--- src/rtl/deltaacc_config_master.sv ---
`default_nettype none
// ============================================================================
// Module   : deltaacc_config_master
// Purpose  : Bus-initiator sequencer that programs one DeltaAcc layer. It
//            takes a nine-word descriptor, writes config words 1..8, then
//            word 0 with the start bit forced, polls status bit 0[31] until
//            done (or an optional timeout), and pulses the outcome.
// Ports    : clk, rst_n          - clock, asynchronous active-low reset
//            i_cmd_valid/o_cmd_ready/i_cmd_regs - descriptor handshake
//            i_abort             - synchronous cancel back to idle
//            o_busy              - transaction in progress
//            o_layer_done/o_timeout - one-cycle completion pulses
//            o_status_word       - last word-0 value read from the slave
//            o_chipselect/o_read/o_write/o_address/o_writedata/i_readdata
//                                - register-slave bus
// Revision : 1.0 - initial release
// ============================================================================
module deltaacc_config_master #(
  parameter int unsigned POLL_INTERVAL  = 16,
  parameter int unsigned TIMEOUT_CYCLES = 0
) (
  input  logic          clk,
  input  logic          rst_n,
  input  logic          i_cmd_valid,
  output logic          o_cmd_ready,
  input  logic [287:0]  i_cmd_regs,
  input  logic          i_abort,
  output logic          o_busy,
  output logic          o_layer_done,
  output logic          o_timeout,
  output logic [31:0]   o_status_word,
  output logic          o_chipselect,
  output logic          o_read,
  output logic          o_write,
  output logic [3:0]    o_address,
  output logic [31:0]   o_writedata,
  input  logic [31:0]   i_readdata
);

  typedef enum logic [2:0] {
    S_IDLE   = 3'd0,
    S_WRITE  = 3'd1,
    S_WAIT   = 3'd2,
    S_READ   = 3'd3,
    S_FINISH = 3'd4
  } state_t;

  localparam logic [31:0] c_poll_last = 32'(POLL_INTERVAL - 1);
  localparam logic [31:0] c_to_limit  = 32'(TIMEOUT_CYCLES);

  state_t        r_state;
  logic [3:0]    r_addr_cnt;
  logic [31:0]   r_poll_cnt;
  logic [31:0]   r_to_cnt;
  logic [287:0]  r_snap;
  logic [31:0]   r_status;
  logic          r_cs;
  logic          r_rd;
  logic          r_wr;
  logic [3:0]    r_address;
  logic [31:0]   r_wdata;
  logic          r_done;
  logic          r_to_pulse;

  state_t        w_state_nxt;
  logic [3:0]    w_addr_nxt;
  logic [31:0]   w_poll_nxt;
  logic [31:0]   w_to_nxt;
  logic          w_snap_load;
  logic          w_status_load;
  logic          w_fin_to;
  logic [31:0]   w_to_inc;
  logic          w_to_hit;
  logic [31:0]   w_src_words [9];
  logic          w_cs_nxt;
  logic          w_rd_nxt;
  logic          w_wr_nxt;
  logic [3:0]    w_address_nxt;
  logic [31:0]   w_wdata_nxt;

  assign w_to_inc = r_to_cnt + 32'd1;
  assign w_to_hit = (TIMEOUT_CYCLES != 0) && (w_to_inc == c_to_limit);

  // The first write is issued in the cycle right after acceptance, before the
  // snapshot register holds the descriptor, so the word source bypasses to
  // the live input on the accepting edge.
  generate
    for (genvar k = 0; k < 9; k++) begin : g_word
      assign w_src_words[k] = w_snap_load ? i_cmd_regs[32*k +: 32]
                                          : r_snap[32*k +: 32];
    end
  endgenerate

  // Next-state and counter control
  always_comb begin
    w_state_nxt   = r_state;
    w_addr_nxt    = r_addr_cnt;
    w_poll_nxt    = r_poll_cnt;
    w_to_nxt      = r_to_cnt;
    w_snap_load   = 1'b0;
    w_status_load = 1'b0;
    w_fin_to      = 1'b0;

    case (r_state)
      S_IDLE: begin
        if (i_cmd_valid) begin
          w_state_nxt = S_WRITE;
          w_addr_nxt  = 4'd1;
          w_snap_load = 1'b1;
        end
      end
      S_WRITE: begin
        if (r_addr_cnt == 4'd0) begin
          w_state_nxt = S_WAIT;
          w_poll_nxt  = '0;
          w_to_nxt    = '0;
        end else if (r_addr_cnt == 4'd8) begin
          w_addr_nxt = 4'd0;
        end else begin
          w_addr_nxt = r_addr_cnt + 4'd1;
        end
      end
      S_WAIT: begin
        w_to_nxt = w_to_inc;
        if (w_to_hit) begin
          w_state_nxt = S_FINISH;
          w_fin_to    = 1'b1;
        end else if (r_poll_cnt == c_poll_last) begin
          w_state_nxt = S_READ;
        end else begin
          w_poll_nxt = r_poll_cnt + 32'd1;
        end
      end
      S_READ: begin
        w_to_nxt      = w_to_inc;
        w_status_load = 1'b1;
        // Done observed on the expiry edge takes precedence over timeout.
        if (i_readdata[31]) begin
          w_state_nxt = S_FINISH;
        end else if (w_to_hit) begin
          w_state_nxt = S_FINISH;
          w_fin_to    = 1'b1;
        end else begin
          w_state_nxt = S_WAIT;
          w_poll_nxt  = '0;
        end
      end
      S_FINISH: begin
        w_state_nxt = S_IDLE;
      end
      default: begin
        w_state_nxt = S_IDLE;
      end
    endcase

    if (i_abort && (r_state != S_IDLE)) begin
      w_state_nxt   = S_IDLE;
      w_status_load = 1'b0;
      w_fin_to      = 1'b0;
    end
  end

  // Bus and pulse outputs are registered, so they are decoded from the
  // state being entered rather than the current one.
  always_comb begin
    w_cs_nxt      = 1'b0;
    w_rd_nxt      = 1'b0;
    w_wr_nxt      = 1'b0;
    w_address_nxt = 4'd0;
    w_wdata_nxt   = 32'd0;
    if (w_state_nxt == S_WRITE) begin
      w_cs_nxt      = 1'b1;
      w_wr_nxt      = 1'b1;
      w_address_nxt = w_addr_nxt;
      if (w_addr_nxt == 4'd0) begin
        // Clear the done bit and force the start bit on the control write.
        w_wdata_nxt = {1'b0, w_src_words[0][30:1], 1'b1};
      end else begin
        w_wdata_nxt = w_src_words[w_addr_nxt];
      end
    end else if (w_state_nxt == S_READ) begin
      w_cs_nxt = 1'b1;
      w_rd_nxt = 1'b1;
    end
  end

  always_ff @(posedge clk or negedge rst_n) begin
    if (!rst_n) begin
      r_state <= S_IDLE;
    end else begin
      r_state <= w_state_nxt;
    end
  end

  always_ff @(posedge clk or negedge rst_n) begin
    if (!rst_n) begin
      r_addr_cnt <= 4'd0;
      r_poll_cnt <= 32'd0;
      r_to_cnt   <= 32'd0;
      r_snap     <= '0;
      r_status   <= 32'd0;
      r_cs       <= 1'b0;
      r_rd       <= 1'b0;
      r_wr       <= 1'b0;
      r_address  <= 4'd0;
      r_wdata    <= 32'd0;
      r_done     <= 1'b0;
      r_to_pulse <= 1'b0;
    end else begin
      r_addr_cnt <= w_addr_nxt;
      r_poll_cnt <= w_poll_nxt;
      r_to_cnt   <= w_to_nxt;
      if (w_snap_load) begin
        r_snap <= i_cmd_regs;
      end
      if (w_status_load) begin
        r_status <= i_readdata;
      end
      r_cs       <= w_cs_nxt;
      r_rd       <= w_rd_nxt;
      r_wr       <= w_wr_nxt;
      r_address  <= w_address_nxt;
      r_wdata    <= w_wdata_nxt;
      r_done     <= (w_state_nxt == S_FINISH) && !w_fin_to;
      r_to_pulse <= (w_state_nxt == S_FINISH) && w_fin_to;
    end
  end

  assign o_cmd_ready   = (r_state == S_IDLE);
  assign o_busy        = (r_state != S_IDLE);
  assign o_layer_done  = r_done;
  assign o_timeout     = r_to_pulse;
  assign o_status_word = r_status;
  assign o_chipselect  = r_cs;
  assign o_read        = r_rd;
  assign o_write       = r_wr;
  assign o_address     = r_address;
  assign o_writedata   = r_wdata;

endmodule
`default_nettype wire

--- config.mk ---
export PLATFORM = asap7
export DESIGN_NAME = deltaacc_config_master
export DESIGN_NICKNAME = d
export VERILOG_FILES = /design/src/rtl/deltaacc_config_master.sv
export SDC_FILE = /design/constraint.sdc
export NUM_CORES = 1
export LEC_CHECK = 0
export BUFFER_PORTS_ARGS = -buffer_cell BUFx2_ASAP7_75t_R
export CORE_UTILIZATION = 45
export CORNER = BC
export CTS_CLUSTER_DIAMETER = 8
export DETAILED_ROUTE_END_ITERATION = 8
export HOLD_SLACK_MARGIN = 12.0
export PLACE_DENSITY = 0.7
export SYNTH_ARGS = -nofsm -noshare
export SYNTH_HDL_FRONTEND = slang
export SYNTH_SLANG_ARGS = --single-unit
--- constraint.sdc ---
# times in ps, capacitances in fF
create_clock -name clk -period 310 [get_ports clk]
set_input_delay 15.5 -clock clk [delete_from_list [all_inputs] [get_ports clk]]
set_output_delay 15.5 -clock clk [all_outputs]
set_load 0.5 [all_outputs]
--- asap7_excerpts/config.mk ---
# Excerpt of asap7/config.mk
# A value set with ?= is a default, which the design's own settings replace.
export DONT_USE_CELLS          = *x1p*_ASAP7* *xp*_ASAP7*
export DONT_USE_CELLS          += SDF* ICG*
export IO_PLACER_H             ?= M4
export IO_PLACER_V             ?= M5
export MIN_ROUTING_LAYER       ?= M2
export MIN_CLK_ROUTING_LAYER   ?= M4
export MAX_ROUTING_LAYER       ?= M7
--- asap7_excerpts/tech.lef ---
# Excerpt of asap7/lef/asap7_tech_1x_201209.lef
LAYER M2
  TYPE ROUTING ;
  DIRECTION HORIZONTAL ;
  WIDTH 0.018 ;
  PITCH 0.045 0.036 ;
END M2
LAYER M3
  TYPE ROUTING ;
  DIRECTION VERTICAL ;
  PITCH 0.036 ;
  WIDTH 0.018 ;
END M3
LAYER M4
  TYPE ROUTING ;
  DIRECTION HORIZONTAL ;
  PITCH 0.048 ;
  WIDTH 0.024 ;
END M4
LAYER M5
  TYPE ROUTING ;
  DIRECTION VERTICAL ;
  PITCH 0.048 ;
  WIDTH 0.024 ;
END M5
LAYER M6
  TYPE ROUTING ;
  DIRECTION HORIZONTAL ;
  PITCH 0.064 ;
  WIDTH 0.032 ;
END M6
LAYER M7
  TYPE ROUTING ;
  DIRECTION VERTICAL ;
  PITCH 0.064 ;
  WIDTH 0.032 ;
  TYPE ROUTING ;
  DIRECTION VERTICAL ;
END M7
# Excerpt of asap7/lef/asap7sc7p5t_28_R_1x_220121a.lef
SITE asap7sc7p5t
  CLASS CORE ;
  SIZE 0.054 BY 0.270 ;
END asap7sc7p5t
--- asap7_excerpts/setRC.tcl ---
# Excerpt of asap7/setRC.tcl
# Resistance in kohm and capacitance in fF, per um of wire. Final timing uses extracted values instead.
set_layer_rc -layer M2 -resistance 4.62311E-02 -capacitance 1.84542E-01
set_layer_rc -layer M3 -resistance 3.63251E-02 -capacitance 1.53955E-01
set_layer_rc -layer M4 -resistance 2.03083E-02 -capacitance 1.89434E-01
set_layer_rc -layer M5 -resistance 1.93005E-02 -capacitance 1.71593E-01
set_layer_rc -layer M6 -resistance 1.18619E-02 -capacitance 1.76146E-01
set_layer_rc -layer M7 -resistance 1.25311E-02 -capacitance 1.47030E-01
set_wire_rc -signal -resistance 3.23151E-02 -capacitance 1.73323E-01
set_wire_rc -clock -resistance 5.13971E-02 -capacitance 1.44549E-01
--- asap7_excerpts/cells.lib ---
/* An excerpt, not the whole library; the values are those that the flow read. Cells: for some kinds
   of gate, the type with the most instances after synthesis (run 1). It also covers part of the
   worst setup path after synthesis (run 1). Delay tables are given for some arcs of that path, cut
   to the rows and columns near its slews and loads. Further tables are examples, with their first
   few index points only. All files have the units and conditions of the first. Other cells,
   attributes and tables are omitted. */
/* asap7/lib/NLDM/asap7sc7p5t_AO_RVT_FF_nldm_211120.lib.gz */
library (asap7sc7p5t_AO_RVT_FF_nldm_211120) {
  delay_model : table_lookup;
  capacitive_load_unit (1,ff);
  leakage_power_unit : "1pW";
  time_unit : "1ps";
  voltage_unit : "1V";
  nom_temperature : 0;
  nom_voltage : 0.77;
  operating_conditions (PVT_0P77V_0C) {
    process : 1;
    temperature : 0;
    voltage : 0.77;
  }
  cell (AO21x1_ASAP7_75t_R) {
    area : 0.08748;
    leakage_power () {
      value : 82.0151;
    }
    pin (Y) {
      direction : output;
      function : "(A1 * A2) + (B)";
      max_capacitance : 46.08;
    }
    pin (A1) {
      direction : input;
      capacitance : 0.620008;
    }
    pin (A2) {
      direction : input;
      capacitance : 0.634173;
    }
    pin (B) {
      direction : input;
      capacitance : 0.634463;
    }
  }
}
/* asap7/lib/NLDM/asap7sc7p5t_INVBUF_RVT_FF_nldm_220122.lib.gz */
library (asap7sc7p5t_INVBUF_RVT_FF_nldm_211120) {
  lu_table_template (delay_template_7x7_x1) {
    variable_1 : input_net_transition;
    variable_2 : total_output_net_capacitance;
  }
  cell (BUFx3_ASAP7_75t_R) {
    area : 0.08748;
    pin (Y) {
      direction : output;
      function : "A";
      max_capacitance : 92.16;
      timing () {
        related_pin : "A";
        timing_sense : positive_unate;
        timing_type : combinational;
        cell_fall (delay_template_7x7_x1) {
          index_1 ("10, 20");
          index_2 ("5.76, 11.52");
          values ( \
            "18.1104, 22.91", \
            "21.196, 26.0084" \
          );
        }
      }
    }
    pin (A) {
      direction : input;
      capacitance : 0.693513;
    }
  }
  cell (BUFx6f_ASAP7_75t_R) {
    area : 0.1458;
    pin (Y) {
      direction : output;
      function : "A";
      max_capacitance : 184.32;
      timing () {
        related_pin : "A";
        timing_sense : positive_unate;
        timing_type : combinational;
        cell_fall (delay_template_7x7_x1) {
          index_1 ("10, 20");
          index_2 ("2.88, 5.76");
          values ( \
            "13.3651, 14.9841", \
            "16.4406, 18.0847" \
          );
        }
      }
    }
    pin (A) {
      direction : input;
      capacitance : 1.33316;
    }
  }
}
/* asap7/lib/NLDM/asap7sc7p5t_SIMPLE_RVT_FF_nldm_211120.lib.gz */
library (asap7sc7p5t_SIMPLE_RVT_FF_nldm_250407) {
  lu_table_template (delay_template_7x7) {
    variable_1 : input_net_transition;
    variable_2 : total_output_net_capacitance;
  }
  cell (AND2x2_ASAP7_75t_R) {
    area : 0.08748;
    pin (Y) {
      direction : output;
      function : "(A * B)";
      max_capacitance : 92.16;
      timing () {
        related_pin : "B";
        timing_sense : positive_unate;
        timing_type : combinational;
        cell_rise (delay_template_7x7) {
          index_1 ("5, 10");
          index_2 ("1.44, 2.88");
          values ( \
            "14.5526, 17.064", \
            "16.0074, 18.5079" \
          );
        }
      }
    }
    pin (A) {
      direction : input;
      capacitance : 0.565527;
    }
    pin (B) {
      direction : input;
      capacitance : 0.577011;
    }
  }
  cell (NOR2x1_ASAP7_75t_R) {
    area : 0.08748;
    cell_leakage_power : 45.8729;
    leakage_power () {
      value : 45.8729;
    }
    pin (Y) {
      direction : output;
      function : "(!A * !B)";
      max_capacitance : 46.08;
    }
    pin (A) {
      direction : input;
      capacitance : 1.08944;
    }
    pin (B) {
      direction : input;
      capacitance : 1.10419;
    }
  }
  cell (OR2x2_ASAP7_75t_R) {
    area : 0.08748;
    cell_leakage_power : 106.799;
    leakage_power () {
      value : 106.799;
    }
    pin (Y) {
      direction : output;
      function : "(A) + (B)";
      max_capacitance : 92.16;
    }
    pin (A) {
      direction : input;
      capacitance : 0.574119;
    }
    pin (B) {
      direction : input;
      capacitance : 0.572042;
    }
  }
  cell (OR4x2_ASAP7_75t_R) {
    area : 0.11664;
    pin (Y) {
      direction : output;
      function : "(A) + (B) + (C) + (D)";
      max_capacitance : 92.16;
      timing () {
        related_pin : "D";
        timing_sense : positive_unate;
        timing_type : combinational;
        cell_fall (delay_template_7x7) {
          index_1 ("20, 40, 80");
          index_2 ("2.88, 5.76");
          values ( \
            "37.1541, 42.398", \
            "39.7872, 45.0362", \
            "43.728, 49.1391" \
          );
        }
      }
    }
    pin (A) {
      direction : input;
      capacitance : 0.656953;
    }
    pin (B) {
      direction : input;
      capacitance : 0.61397;
    }
    pin (C) {
      direction : input;
      capacitance : 0.611683;
    }
    pin (D) {
      direction : input;
      capacitance : 0.629715;
    }
  }
  cell (OR5x1_ASAP7_75t_R) {
    area : 0.11664;
    pin (Y) {
      direction : output;
      function : "(A) + (B) + (C) + (D) + (E)";
      max_capacitance : 46.08;
      timing () {
        related_pin : "E";
        timing_sense : positive_unate;
        timing_type : combinational;
        cell_fall (delay_template_7x7) {
          index_1 ("5, 10");
          index_2 ("2.88, 5.76");
          values ( \
            "39.835, 48.3359", \
            "40.6736, 49.1681" \
          );
        }
      }
    }
    pin (A) {
      direction : input;
      capacitance : 0.56734;
    }
    pin (B) {
      direction : input;
      capacitance : 0.522478;
    }
    pin (C) {
      direction : input;
      capacitance : 0.520474;
    }
    pin (D) {
      direction : input;
      capacitance : 0.52088;
    }
    pin (E) {
      direction : input;
      capacitance : 0.561649;
    }
  }
  cell (XOR2x2_ASAP7_75t_R) {
    area : 0.16038;
    pin (Y) {
      direction : output;
      function : "(A * !B) + (!A * B)";
      max_capacitance : 92.16;
      timing () {
        related_pin : "B";
        timing_sense : non_unate;
        timing_type : combinational;
        cell_rise (delay_template_7x7) {
          index_1 ("20, 40");
          index_2 ("1.44, 2.88");
          values ( \
            "28.3523, 30.9757", \
            "32.7811, 35.3928" \
          );
        }
      }
    }
    pin (A) {
      direction : input;
      capacitance : 0.995826;
    }
    pin (B) {
      direction : input;
      capacitance : 1.08174;
    }
  }
}
/* asap7/lib/NLDM/asap7sc7p5t_SEQ_RVT_FF_nldm_220123.lib */
library (asap7sc7p5t_SEQ_RVT_FF_nldm_220123) {
  lu_table_template (delay_template_7x7) {
    variable_1 : input_net_transition;
    variable_2 : total_output_net_capacitance;
  }
  power_lut_template (passive_power_template_7x1) {
    variable_1 : input_transition_time;
  }
  cell (DFFASRHQNx1_ASAP7_75t_R) {
    area : 0.37908;
    leakage_power () {
      value : 190.671;
    }
    pin (QN) {
      direction : output;
      function : "IQN";
      max_capacitance : 46.08;
      timing () {
        related_pin : "CLK";
        timing_sense : non_unate;
        timing_type : rising_edge;
        cell_fall (delay_template_7x7) {
          index_1 ("5, 10, 20");
          index_2 ("0.72, 1.44, 2.88");
          values ( \
            "36.5224, 40.4407, 46.7566", \
            "38.0546, 41.9779, 48.2945", \
            "40.8568, 44.7739, 51.0991" \
          );
        }
      }
    }
    pin (CLK) {
      direction : input;
      capacitance : 0.503152;
      internal_power () {
        when : "(!D * !RESETN * !SETN * !QN)";
        rise_power (passive_power_template_7x1) {
          index_1 ("5, 10, 20");
          values ( \
            "0.3345, 0.32966, 0.324972" \
          );
        }
      }
    }
    pin (D) {
      direction : input;
      capacitance : 0.623429;
    }
    pin (RESETN) {
      direction : input;
      capacitance : 0.802909;
    }
    pin (SETN) {
      direction : input;
      capacitance : 1.16446;
    }
    ff (IQN,IQNN) {
      clear : "!SETN";
      clocked_on : "CLK";
      next_state : "!D";
      preset : "!RESETN";
    }
  }
}
# After elaboration in Yosys (flattened, before gate mapping)
# Cells that the tools add are included.
# word_totals
reg_bits,399
elab_cells,70
out_inout_bits,75
inputBits,324
# op_classes
n_eq_ne,11
mux,37
reduce_logical,7
bitwise,1
add_sub_neg,2
magnitude_cmp,1
# op_table
cell,n
$mux W32,16
$bmux W32 S4,1
$pmux W32 S3,1
$add A32 B1 Y32 const B,1
$eq A32 B4 Y1 const B,1
$mux W4,4
$mux W3,5
$pmux W3 S4,1
$eq A3 B2 Y1 const B,3
$logic_not A4 Y1,2
$mux W1,8
$pmux W4 S2,1
$eq A3 B1 Y1 const B,2
$ne A2 B2 Y1 const B,3
$reduce_bool A3 Y1,2
$ge A5 B5 Y1 const B,1
$not A4 Y5,1
$add A4 B1 Y4 const B,1
$eq A4 B4 Y1 const B,1
$reduce_and A4 Y1,1
$eq A3 B3 Y1 const B,1
$logic_not A3 Y1,1
$logic_and A1 B1 Y1,1

# Logic depth before layout (Yosys ltp)
# Gate-level depths: netlist (run 1).
# depth
word_depth,10
ltp_mapped,11
depth_no_buf,8

# Worst setup path before layout (run 1)
# Ideal clock, no wire load.
# synth_path
path_type,register to register
startpoint,register r_poll_cnt[0]
endpoint,register r_poll_cnt[30]
path_stages_with_launch,10
setup_slack_ps,-2.0
setup_ps,14.6
required_ps,295.4
n_path_buf,2
t_arrival_ps,297.4
synth_period_minus_slack_ps,312.0
path_cell_list,DFFASRHQNx1 > BUFx6f > OR5x1 > OR4x1 > OR4x2 > OR4x1 > BUFx3 > OR4x1 > XOR2x2 > AND2x2
# synth_via
elab_chain_cells,3
word_cells_on_any_way,6
cone_classes,1 x add/sub; 2 x eq/ne; 2 x mux; 1 x reduce/logical
# synth_lines
item,line_no,source
start: declaration,53,logic [31:0] r_poll_cnt;
start signal: assignment,211,r_poll_cnt <= w_poll_nxt;
$add A32 B1 Y32 or $eq A32 B4 Y1 (tied branches),"131, 128",
$mux W32 or $ne A2 B2 Y1 (tied branches),-,
$pmux W32 S3 or $reduce_and A4 Y1 (tied branches),-,
# Several ways; a longest one is shown, not always the timed one. The select of a mux whose other input is x is not followed.
# A chain may end at the register's enable or synchronous reset.

# Use of the excerpt's cells after synthesis (run 1)
# synth_cells_by_type
cell,n,area_um2
DFFASRHQNx1,395,149.737
AO21x1,291,25.457
NOR2x1,260,22.745
OR2x2,163,14.259
AND2x2,86,7.523
XOR2x2,9,1.443
OR5x1,5,0.583
BUFx6f,1,0.146
OR4x2,1,0.117
BUFx3,1,0.087
other types (23),745,66.849
total,1957,288.946

# Slew, load and delay along the worst setup path after synthesis (run 1)
# Ideal clock, no wire load.
# synth_launch
path_type,register to register
launch_clock_arrival_ps,0.0
# synth_path_arcs
cell,pins,edge_in_out,in_slew_ps,fanout,output_load_fF,arc_delay_ps
DFFASRHQNx1,CLK->QN,rise->fall,0.0,1,1.33,38.3
BUFx6f,A->Y,fall->fall,18.3,7,5.34,17.3
OR5x1,E->Y,fall->fall,8.2,4,3.14,41.1
OR4x1,D->Y,fall->fall,24.0,4,2.98,36.1
OR4x2,D->Y,fall->fall,21.5,7,5.23,41.6
OR4x1,C->Y,fall->fall,22.1,1,0.69,27.9
BUFx3,A->Y,fall->fall,10.1,10,6.01,18.3
OR4x1,C->Y,fall->fall,13.2,4,3.40,35.5
XOR2x2,B->Y,fall->rise,23.3,1,0.58,27.5
AND2x2,B->Y,rise->rise,6.7,1,0.62,13.6
# synth_path_end
t_arrival_ps,297.4
required_ps,295.4
setup_slack_ps,-2.0

==> results by group, run 1 <==
Outcome
  • Outcome: finished with violations
  • Failing checks: hold timing, setup timing

Finish
  • Share of cells above drive strength 1: a little under three fifths
  • Multi-input logic area: 121 um2
  • Design Area, Final: around 450 um2
  • Area growth syn-to-layout: 56.9%
  • Final nets: ~4,400
  • Fill count: between 2,000 and 3,000
  • Finished Core Util: 71.4%
  • Register area: 150 um2
  • Number of antenna diodes: 0

STA
  • Hold_ws: -0.502 ps
  • Fmax: around 3200 MHz
  • Fin. Hold Viols: 3
  • Final worst slack: -1.11 ps
  • Period minus WS final: approximately 310 ps
  • # setup viols final: 2
  • Clock skew: between 7 and 8 ps
  • Tcrit/Tclk final: 100%
  • Final Max Tran Viols: 0
  • Slew HR: a little over a third
  • Worst slew pin tran: around 210 ps

Die
  • Initial core utilization: a little under half
  • Die width: about 27 um
  • Core Rows: 93
  • Placeable Area: ~630 um2
  • Die ar.: approximately 750 um2
  • Die Ht: around 27 um
  • I/O pins: 399

Clocking
  • Clock Latency Late Sink: ~70 ps
  • Clock buffer depth: 3
  • # clock sinks: approximately 400
  • CTS tree: done
  • H-tree Lvls: 2
  • Clk pin slew, worst setup/hold paths: 12 ps
  • CTS Buf Count: 35
  • Root buf cell: BUFx8

Power
  • Peak VDD IR: about 11,000 uV
  • Power density cells: about 30,000 nW/um2
  • Leak pwr: ~230 nW
  • Total power: between 10 and 15 mW

Logic synthesis
  • Synth warn: 1
  • Yosys reg bits: ~400
  • Synth cell types: 33
  • Sequential area share after synthesis: between 50 and 60%
  • Synth Instances: a little under 2,000
  • Mapped Area: between 200 and 300 um2
  • Mapped Avg Cell Area: 0.148 um2

Routing
  • Via count: roughly 30,000
  • DR WL/cell: about 2.4 um
  • M4 WL: 1390 um
  • M2 Wirelength: ~3000 um
  • Drt via density: ~6.9
  • First-pass DRT Iterations: 7
  • Starting DRC count in detailed routing: slightly above 800
  • ANT nets after route: 0
  • Final wirelength: 10,200 um
  • DRC Markers: 0
  • M3 wire length: between 5000 and 6000 um

Setup path
  • Crit path kind: reg -> reg
  • Largest stage delay on the critical path: roughly 54 ps
  • Worst setup SP type: register
  • Crit-path max FO: 20
  • Arrival time worst endpoint: ~360 ps
  • Worst path cell trace: BUFx3 > AND4x2 > BUFx6f > BUFx6f > BUFx3 > NAND2x1 > BUFx2 > OA21x2 > AO21x1 > AO21x1 > AOI211x1 > OA21x2
  • Crit. End Element: register
  • Worst Path Required: roughly 360 ps
  • Slowest cell on the critical path: DFFASRHQNx1

Placement
  • Placer Congestion: 0.574
  • Number of port buffers: 395
  • Dpl hpwl: around 5500 um
  • Placed Area: roughly 340 um2
  • Pre-CTS setup slack: between 8 and 9 ps

Min path
  • Worst hold path type: in -> reg

Global route
  • Grt ovf: 0
  • Global-route usage over all layers: about an eighth
  • Largest net degree at the start of global routing: about 70
  • First-pass GRT wire length: between 10,000 and 15,000 um
  • Vias in the first global route: 23,511

Flow run
  • Max cap viols: 0
==> flip-flops by register name, summed over array words and instances (netlist names) <==
register       cells
o_address          4
r_state            2
r_snap           286
r_addr_cnt         4
o_write            1
o_writedata       32
o_layer_done       1
r_poll_cnt        32
o_status_word     32
o_read             1
==> cell families after synthesis <==
kind of cell / after synthesis / synth area share (%)
DFF: 395 / 51.8
buffers and inverters: 306 / 6.25
xor gates and xnor gates: 9 / 0.500
and+or+nand+nor: 684 / 21.2
other: 2 / 0.0303
AOI/OAI and AO/OA: 561 / 20.2
==> repair_timing <==
action	in CTS	in global routing
gates resized for setup	0	2
endpoints found under the hold margin	689	358
hold buffers	596	717
setup endpoints to repair	0	3
setup buffers	0	1
==> critical path: cells and delay by family (launching register included) <==
kind,cells,cell delay (ps)
buffers and inverters,5,106
AO/OA/AOI/OAI,5,79
flip-flops,1,54
AND/OR/NAND/NOR,2,40
==> path summary, 6_finish.rpt <==
kind                                      startpoint                   endpoint  slack (ps)  cells past startpoint
min in group asynchronous                      rst_n    r_snap[251]$_DFFE_PN0P_          22                      6
setup reg to reg              o_layer_done$_DFF_PN0_   o_writedata[6]$_DFF_PN0_          -1                     12
hold reg to reg            r_poll_cnt[7]$_DFFE_PN0P_  r_poll_cnt[7]$_DFFE_PN0P_          43                      1
setup / recovery              o_layer_done$_DFF_PN0_   o_writedata[6]$_DFF_PN0_          -1                     12
max in group asynchronous                      rst_n    r_snap[259]$_DFFE_PN0P_         162                      7
hold / removal                       i_cmd_regs[146]    r_snap[146]$_DFFE_PN0P_        -0.5                      5
==> final cells by class <==
type | count | share of cell area (%)
sequential | 395 | 33.0
timing repair buffer | 1803 | 29.8
multi-input combinational | 1254 | 26.7
tie | 396 | 3.82
clock buffer | 45 | 2.78
tap | 233 | 1.50
inverter | 149 | 1.45
clock inverter | 17 | 0.900
==> routing by layer <==
layer / part of all wire (%) / track usage (%)
M6: 0.020 / 0
M3: 51 / 27.1
M5: 5.1 / 3.55
M4: 14 / 3.66
M2: 30 / 31.0
M7: 0.13 / 0
==> cells in the final DEF (no fill, tap or decap), drive strengths merged, types with 57 or more instances in the layout <==
| cell | netlist | final |
|---|---|---|
| OR2 | 163 | 163 |
| OR4 | 75 | 75 |
| OA211 | 61 | 61 |
| AO221 | 57 | 57 |
| TIEHI | 1 | 395 |
| NOR2 | 260 | 260 |
| DFFASRHQN | 395 | 395 |
| OA21 | 79 | 79 |
| INV | 149 | 156 |
| AO21 | 291 | 291 |
| BUF | 157 | 1848 |
| AND2 | 86 | 86 |
==> synth_stat cells (all sizes together) <==
cell type / count / share of area [%]
DFFASRHQN: 395 / 52
AO21: 291 / 8.8
NOR2: 260 / 7.9
OR2: 163 / 4.9
BUF: 157 / 4.0
INV: 149 / 2.3
AND2: 86 / 2.6
OA21: 79 / 2.8
OR4: 75 / 2.7
OA211: 61 / 2.5
AO221: 57 / 2.9
OR3: 49 / 1.5
AO32: 26 / 1.0
NAND2: 20 / 0.61
OAI21: 16 / 0.65
AND3: 13 / 0.40
AOI21: 13 / 0.52
AND4: 11 / 0.39
XOR2: 9 / 0.50
AOI211: 8 / 0.48
AO22: 7 / 0.32
OR5: 5 / 0.20
AOI221: 2 / 0.14
AND5: 1 / 0.040
NAND3: 1 / 0.056
OAI22: 1 / 0.050
TIEHI: 1 / 0.015
TIELO: 1 / 0.015
==> metrics by stage <==
step	instances	TNS [ps]
2_1_floorplan	2351	0
3_3_place_gp	2916	0
3_5_place_dp	2916	0
4_1_cts	3574	0
5_1_grt	4292	-10.3
6_report	4292	-1.75
==> where the power goes <==
part	switching, mW	total [mW]	internal, mW	leakage [nW]
combinational	3.75	8.12	4.37	174
sequential	0.455	3.61	3.16	45.3
clock	0.891	2.09	1.20	14.4
total	5.10	13.8	8.72	234
Power figures use the tool's default switching activity.
==> run 2: changes to the inputs <==
- CELL_PAD_IN_SITES_DETAIL_PLACEMENT: default -> 0
- CELL_PAD_IN_SITES_GLOBAL_PLACEMENT: default -> 1
- CTS_BUF_LIST: default -> BUFx8_ASAP7_75t_R
- PLACE_DENSITY: 0.7 -> default
- PLACE_DENSITY_LB_ADDON: default -> 0.1
- clock period: 310 -> 370 ps (I/O delays scaled with it)
==> results by group, run 2 (same netlist as run 1, synthesis figures left out) <==
Setup path
  • Crit path buf inv count: 2
  • Arrival time worst endpoint: ~430 ps
  • Instance count on the critical path: 9
  • Reg2Reg Setup Slack: between 3 and 4 ps
  • R2R depth: 9
  • Worst Path Required: 430 ps
  • Slowest cell on the critical path: DFFASRHQNx1
  • Crit-path max FO: 114
  • Largest stage delay on the critical path: roughly 43 ps
  • Crit. End Element: register
  • Worst path cell trace: BUFx3 > AND4x2 > BUFx24 > NOR2x1 > AO21x1 > OR2x2 > OA21x2 > OA21x2 > AO22x1
  • Crit path kind: reg -> reg
  • CP top delay family: simple AND/OR/NAND/NOR gates
  • Worst setup SP type: register
  • Most common cell on crit path: OA21x2

STA
  • Worst slew pin tran: roughly 350 ps
  • Slew HR: -9.15%
  • Clock skew: approximately 5.2 ps
  • Period minus WS final: between 300 and 400 ps
  • Hold_ws: slightly below 5 ps
  • Final worst slack: around 3.0 ps
  • Fin. Hold Viols: 0
  • RSZ-0062 raised after global routing: no
  • Final Max Tran Viols: 58
  • Total negative slack: 0 ps
  • # setup viols final: 0
  • Tcrit/Tclk final: 99.2%
  • Fmax: 2720 MHz

Routing
  • Via count: 27,846
  • DRC Markers: 0
  • DR WL/cell: 2.17 um
  • Starting DRC count in detailed routing: 704
  • Final wirelength: between 9000 and 10,000 um
  • First-pass DRT Iterations: 7
  • ANT nets after route: 0
  • Drt via density: approximately 6.6

Clocking
  • Hold_buf cts: roughly 590
  • Clock buffer depth: 3
  • Setup Buffers After CTS: 0
  • CTS tree: done
  • # clock sinks: slightly below 400
  • CTS Buf Count: 47
  • Clk pin slew, worst setup/hold paths: about 12 ps
  • Root buf cell: BUFx8
  • H-tree Lvls: 2
  • Clock Latency Late Sink: ~67 ps

Finish
  • Design Area, Final: around 440 um2
  • Max FFs per register: 286
  • Fill count: around 3,100
  • Share of cells above drive strength 1: a little under three fifths
  • Non-filler instance count after layout: between 4,000 and 5,000
  • Commonest non-fill, non-tap cell in the layout: BUFx2
  • Most flop-heavy register: r_snap
  • Final nets: 4,315
  • Finished Core Util: around 70%
  • Area growth syn-to-layout: 53.1%
  • Number of antenna diodes: 0
  • Commonest non-fill, non-tap cells in the layout: BUFx2, DFFASRHQNx1, TIEHIx1

Global route
  • Grt ovf: 0
  • Global-route usage over all layers: between 10% and 20%
  • Vias in the first global route: around 22,000
  • Largest net degree at the start of global routing: 115
  • First-pass GRT wire length: 12,200 um

Min path
  • Hold path depth: 5
  • Worst hold path type: in -> reg

Die
  • Die ar.: between 700 and 800 um2
  • Core Rows: 93
  • Die Ht: roughly 27 um
  • Placeable Area: between 600 and 700 um2
  • Initial core utilization: 45.5%
  • Die width: about 27 um
  • I/O pins: 399

Flow run
  • Max cap viols: 0

Placement
  • Pre-CTS setup slack: about 47 ps
  • Post-Place Cells: about 2,900
  • Placed Area: ~340 um2
  • Number of port buffers: 395
  • Dpl hpwl: about 5400 um
  • Placer Congestion: 0.592

Outcome
  • Failing checks: slew limit
  • Outcome: finished with violations

Power
  • Peak VDD IR: 10,000 uV
  • Power density cells: about 25,000 nW/um2
  • Total power: roughly 11 mW
  • Leak pwr: between 200 and 250 nW
==> run 2: cell types whose count changed in the layout (fill, tap and decap cells not counted), moves of 3 or more <==
cell / change
BUFx12: -5
BUFx16f: -32
BUFx2: -15
BUFx3: -27
BUFx6f: -17
BUFx8: +50
CKINVDCx6p67: -4
CKINVDCx8: -4
INVx1: +15
INVx5: -3
==> run 2: final cells by class <==
type | count | area (um2) | area share, %
Clock buffer | 55 | 9.62 | 2.18
Clock inverter | 20 | 1.28 | 0.290
Inverter | 149 | 6.55 | 1.48
Multi-Input combinational cell | 1254 | 121 | 27.4
Sequential cell | 395 | 150 | 33.9
Tap cell | 233 | 6.79 | 1.54
Tie cell | 396 | 17.3 | 3.92
Timing Repair Buffer | 1748 | 130 | 29.4
==> run 2: path summary, 6_finish.rpt <==
kind | startpoint | endpoint
min in group asynchronous | rst_n | r_snap[256]$_DFFE_PN0P_
hold reg to reg | r_poll_cnt[7]$_DFFE_PN0P_ | r_poll_cnt[7]$_DFFE_PN0P_
setup reg to reg | r_state[0]$_DFF_PN0_ | o_writedata[22]$_DFF_PN0_
max in group asynchronous | rst_n | r_snap[13]$_DFFE_PN0P_
hold / removal | i_cmd_regs[109] | r_snap[109]$_DFFE_PN0P_
setup / recovery | r_state[0]$_DFF_PN0_ | o_writedata[22]$_DFF_PN0_
==> run 2: power by group <==
part	switching [mW]	internal, mW
Clock	0.589	0.684
Combinational	3.00	3.57
Sequential	0.355	2.64
==> run 2: tightest hold or removal path, cell delays in order <==
cell and delay [ps]:
BUFx2 11, BUFx2 12, BUFx2 12, AO21x1 15
BUFx2 13
==> run 2: layer usage <==
metal / wire length [um] / track usage (%) / vias to the layer above
M3: 4560 / 24.9 / 2250
M6: 0 / 0 / 2
M1: - / - / 10320
M2: 3120 / 31.5 / 14923
M4: 1180 / 3.58 / 345
M5: 375 / 3.77 / 6
M7: 0 / 0 / -
==> run 3: changes to the inputs <==
==> constraint.sdc (replaced) <==
# times in ps, capacitances in fF
create_clock -name clk -period 370 [get_ports clk]
set_input_delay 74 -clock clk [delete_from_list [all_inputs] [get_ports clk]]
set_output_delay 74 -clock clk [all_outputs]
set_load 0.5 [all_outputs]
==> results by group, run 3 (same netlist as run 1, synthesis figures left out) <==
Outcome
  • Outcome: finished, final reports clean

Finish
  • Share of cells above drive strength 1: between 30% and 40%
  • Design Area, Final: 348 um2
  • Non-filler instance count after layout: 2,963
  • Area growth syn-to-layout: 20.4%
  • Max FFs per register: between 200 and 300
  • Final nets: ~3,000
  • Commonest non-fill, non-tap cells in the layout: BUFx2, DFFASRHQNx1, TIEHIx1
  • Finished Core Util: 54.8%
  • Number of antenna diodes: 0
  • Most flop-heavy register: r_snap

Min path
  • Worst hold path type: in -> async

STA
  • # setup viols final: 0
  • Slew HR: 21.0%
  • Worst slew pin tran: ~250 ps
  • Tcrit/Tclk final: 89.9%
  • RSZ-0062 raised after global routing: no
  • Period minus WS final: 333 ps
  • Final worst slack: around 37 ps
  • Final Max Tran Viols: 0
  • Hold_ws: 18.0 ps
  • Fin. Hold Viols: 0
  • Total negative slack: 0 ps
  • Fmax: approximately 3000 MHz
  • Clock skew: 4.88 ps

Clocking
  • CTS Buf Count: 47
  • Clk pin slew, worst setup/hold paths: roughly 12 ps
  • H-tree Lvls: 2
  • Clock buffer depth: 3
  • # clock sinks: 395
  • Root buf cell: BUFx8
  • Clock Latency Late Sink: around 67 ps
  • CTS tree: done

Die
  • Core Rows: 93
  • Die Ht: about 27 um
  • Die width: about 27 um
  • Initial core utilization: 45.5%
  • Placeable Area: around 630 um2
  • I/O pins: 399
  • Die ar.: roughly 750 um2

Setup path
  • Crit. End Element: register
  • Arrival time worst endpoint: about 400 ps
  • Crit-path max FO: ~120
  • Worst setup SP type: register
  • Crit path kind: reg -> reg
  • Worst Path Required: approximately 430 ps

Routing
  • Final wirelength: 7640 um
  • DR WL/cell: ~2.6 um
  • Via count: approximately 22,000
  • Drt via density: roughly 7.3
  • Starting DRC count in detailed routing: 723
  • DRC Markers: 0
  • ANT nets after route: 0
  • First-pass DRT Iterations: 6

Power
  • Power density cells: 28,100 nW/um2
  • Leak pwr: roughly 160 nW
  • Total power: between 9 and 10 mW
  • Peak VDD IR: about 12,000 uV

Global route
  • Vias in the first global route: a little under 20,000
  • Global-route usage over all layers: around an eighth
  • First-pass GRT wire length: 11,300 um
  • Largest net degree at the start of global routing: between 100 and 150
  • Grt ovf: 0

Placement
  • Dpl hpwl: approximately 5400 um
  • Post-Place Cells: about 2,900
  • Number of port buffers: 395
  • Placed Area: 337 um2
  • Pre-CTS setup slack: about 37 ps
  • Placer Congestion: a little under 0.6

Flow run
  • Max cap viols: 0
run 3: report_power, final:
| part | switching (mW) | internal, mW |
|---|---|---|
| logic | 2.69 | 2.83 |
| clock network | 0.581 | 0.684 |
| registers | 0.345 | 2.64 |
run 3: layout make-up:
cell class                 instances  area (um2)
multi-input combinational       1254         121
tap                              233        6.79
timing repair buffer             457        35.6
clock buffer                      55        9.62
tie                              396        17.3
sequential                       395         150
clock inverter                    24        1.18
fill                            3509         287
inverter                         149        6.55
run 3: critical path: stages (launching register included):
cell,delay [ps]
DFFASRHQNx1,42
BUFx3,23
AND4x2,41
BUFx24,27
NOR2x1,21
AO21x1,24
OR2x2,19
OA21x2,13
OA21x2,16
AO22x1,18
run 3: path summary, 6_finish.rpt:
| kind | slack (ps) | to | depth (start not counted) | from |
|---|---|---|---|---|
| min in group clk | 19 | r_snap[102]$_DFFE_PN0P_ | 3 | i_cmd_regs[102] |
| worst max-delay path | 37 | o_writedata[22]$_DFF_PN0_ | 9 | r_state[0]$_DFF_PN0_ |
| worst max register to register | 37 | o_writedata[22]$_DFF_PN0_ | 9 | r_state[0]$_DFF_PN0_ |
| worst min-delay path | 18 | r_snap[202]$_DFFE_PN0P_ | 2 | rst_n |
| max in group asynchronous | 209 | r_snap[279]$_DFFE_PN0P_ | 3 | rst_n |
| worst min register to register | 42 | r_poll_cnt[4]$_DFFE_PN0P_ | 1 | r_poll_cnt[4]$_DFFE_PN0P_ |
run 3: layer usage:
layer / vias up / part of all wire (%) / track usage [%] / wire length [um]
M1: 7742 / - / - / -
M2: 11965 / 38 / 30.5 / 2910
M3: 1551 / 44 / 21.6 / 3330
M4: 320 / 12 / 3.85 / 954
M5: 0 / 5.8 / 4.17 / 440
M6: 0 / 0 / 0 / 0
M7: - / 0 / 0 / 0
run 3: timing repair:
item / 4_1_cts / 5_1_grt
endpoints found under the hold margin: 11 / 0
gates resized for setup: 0 / 0
setup buffers: 0 / 0
hold buffers: 1 / 0
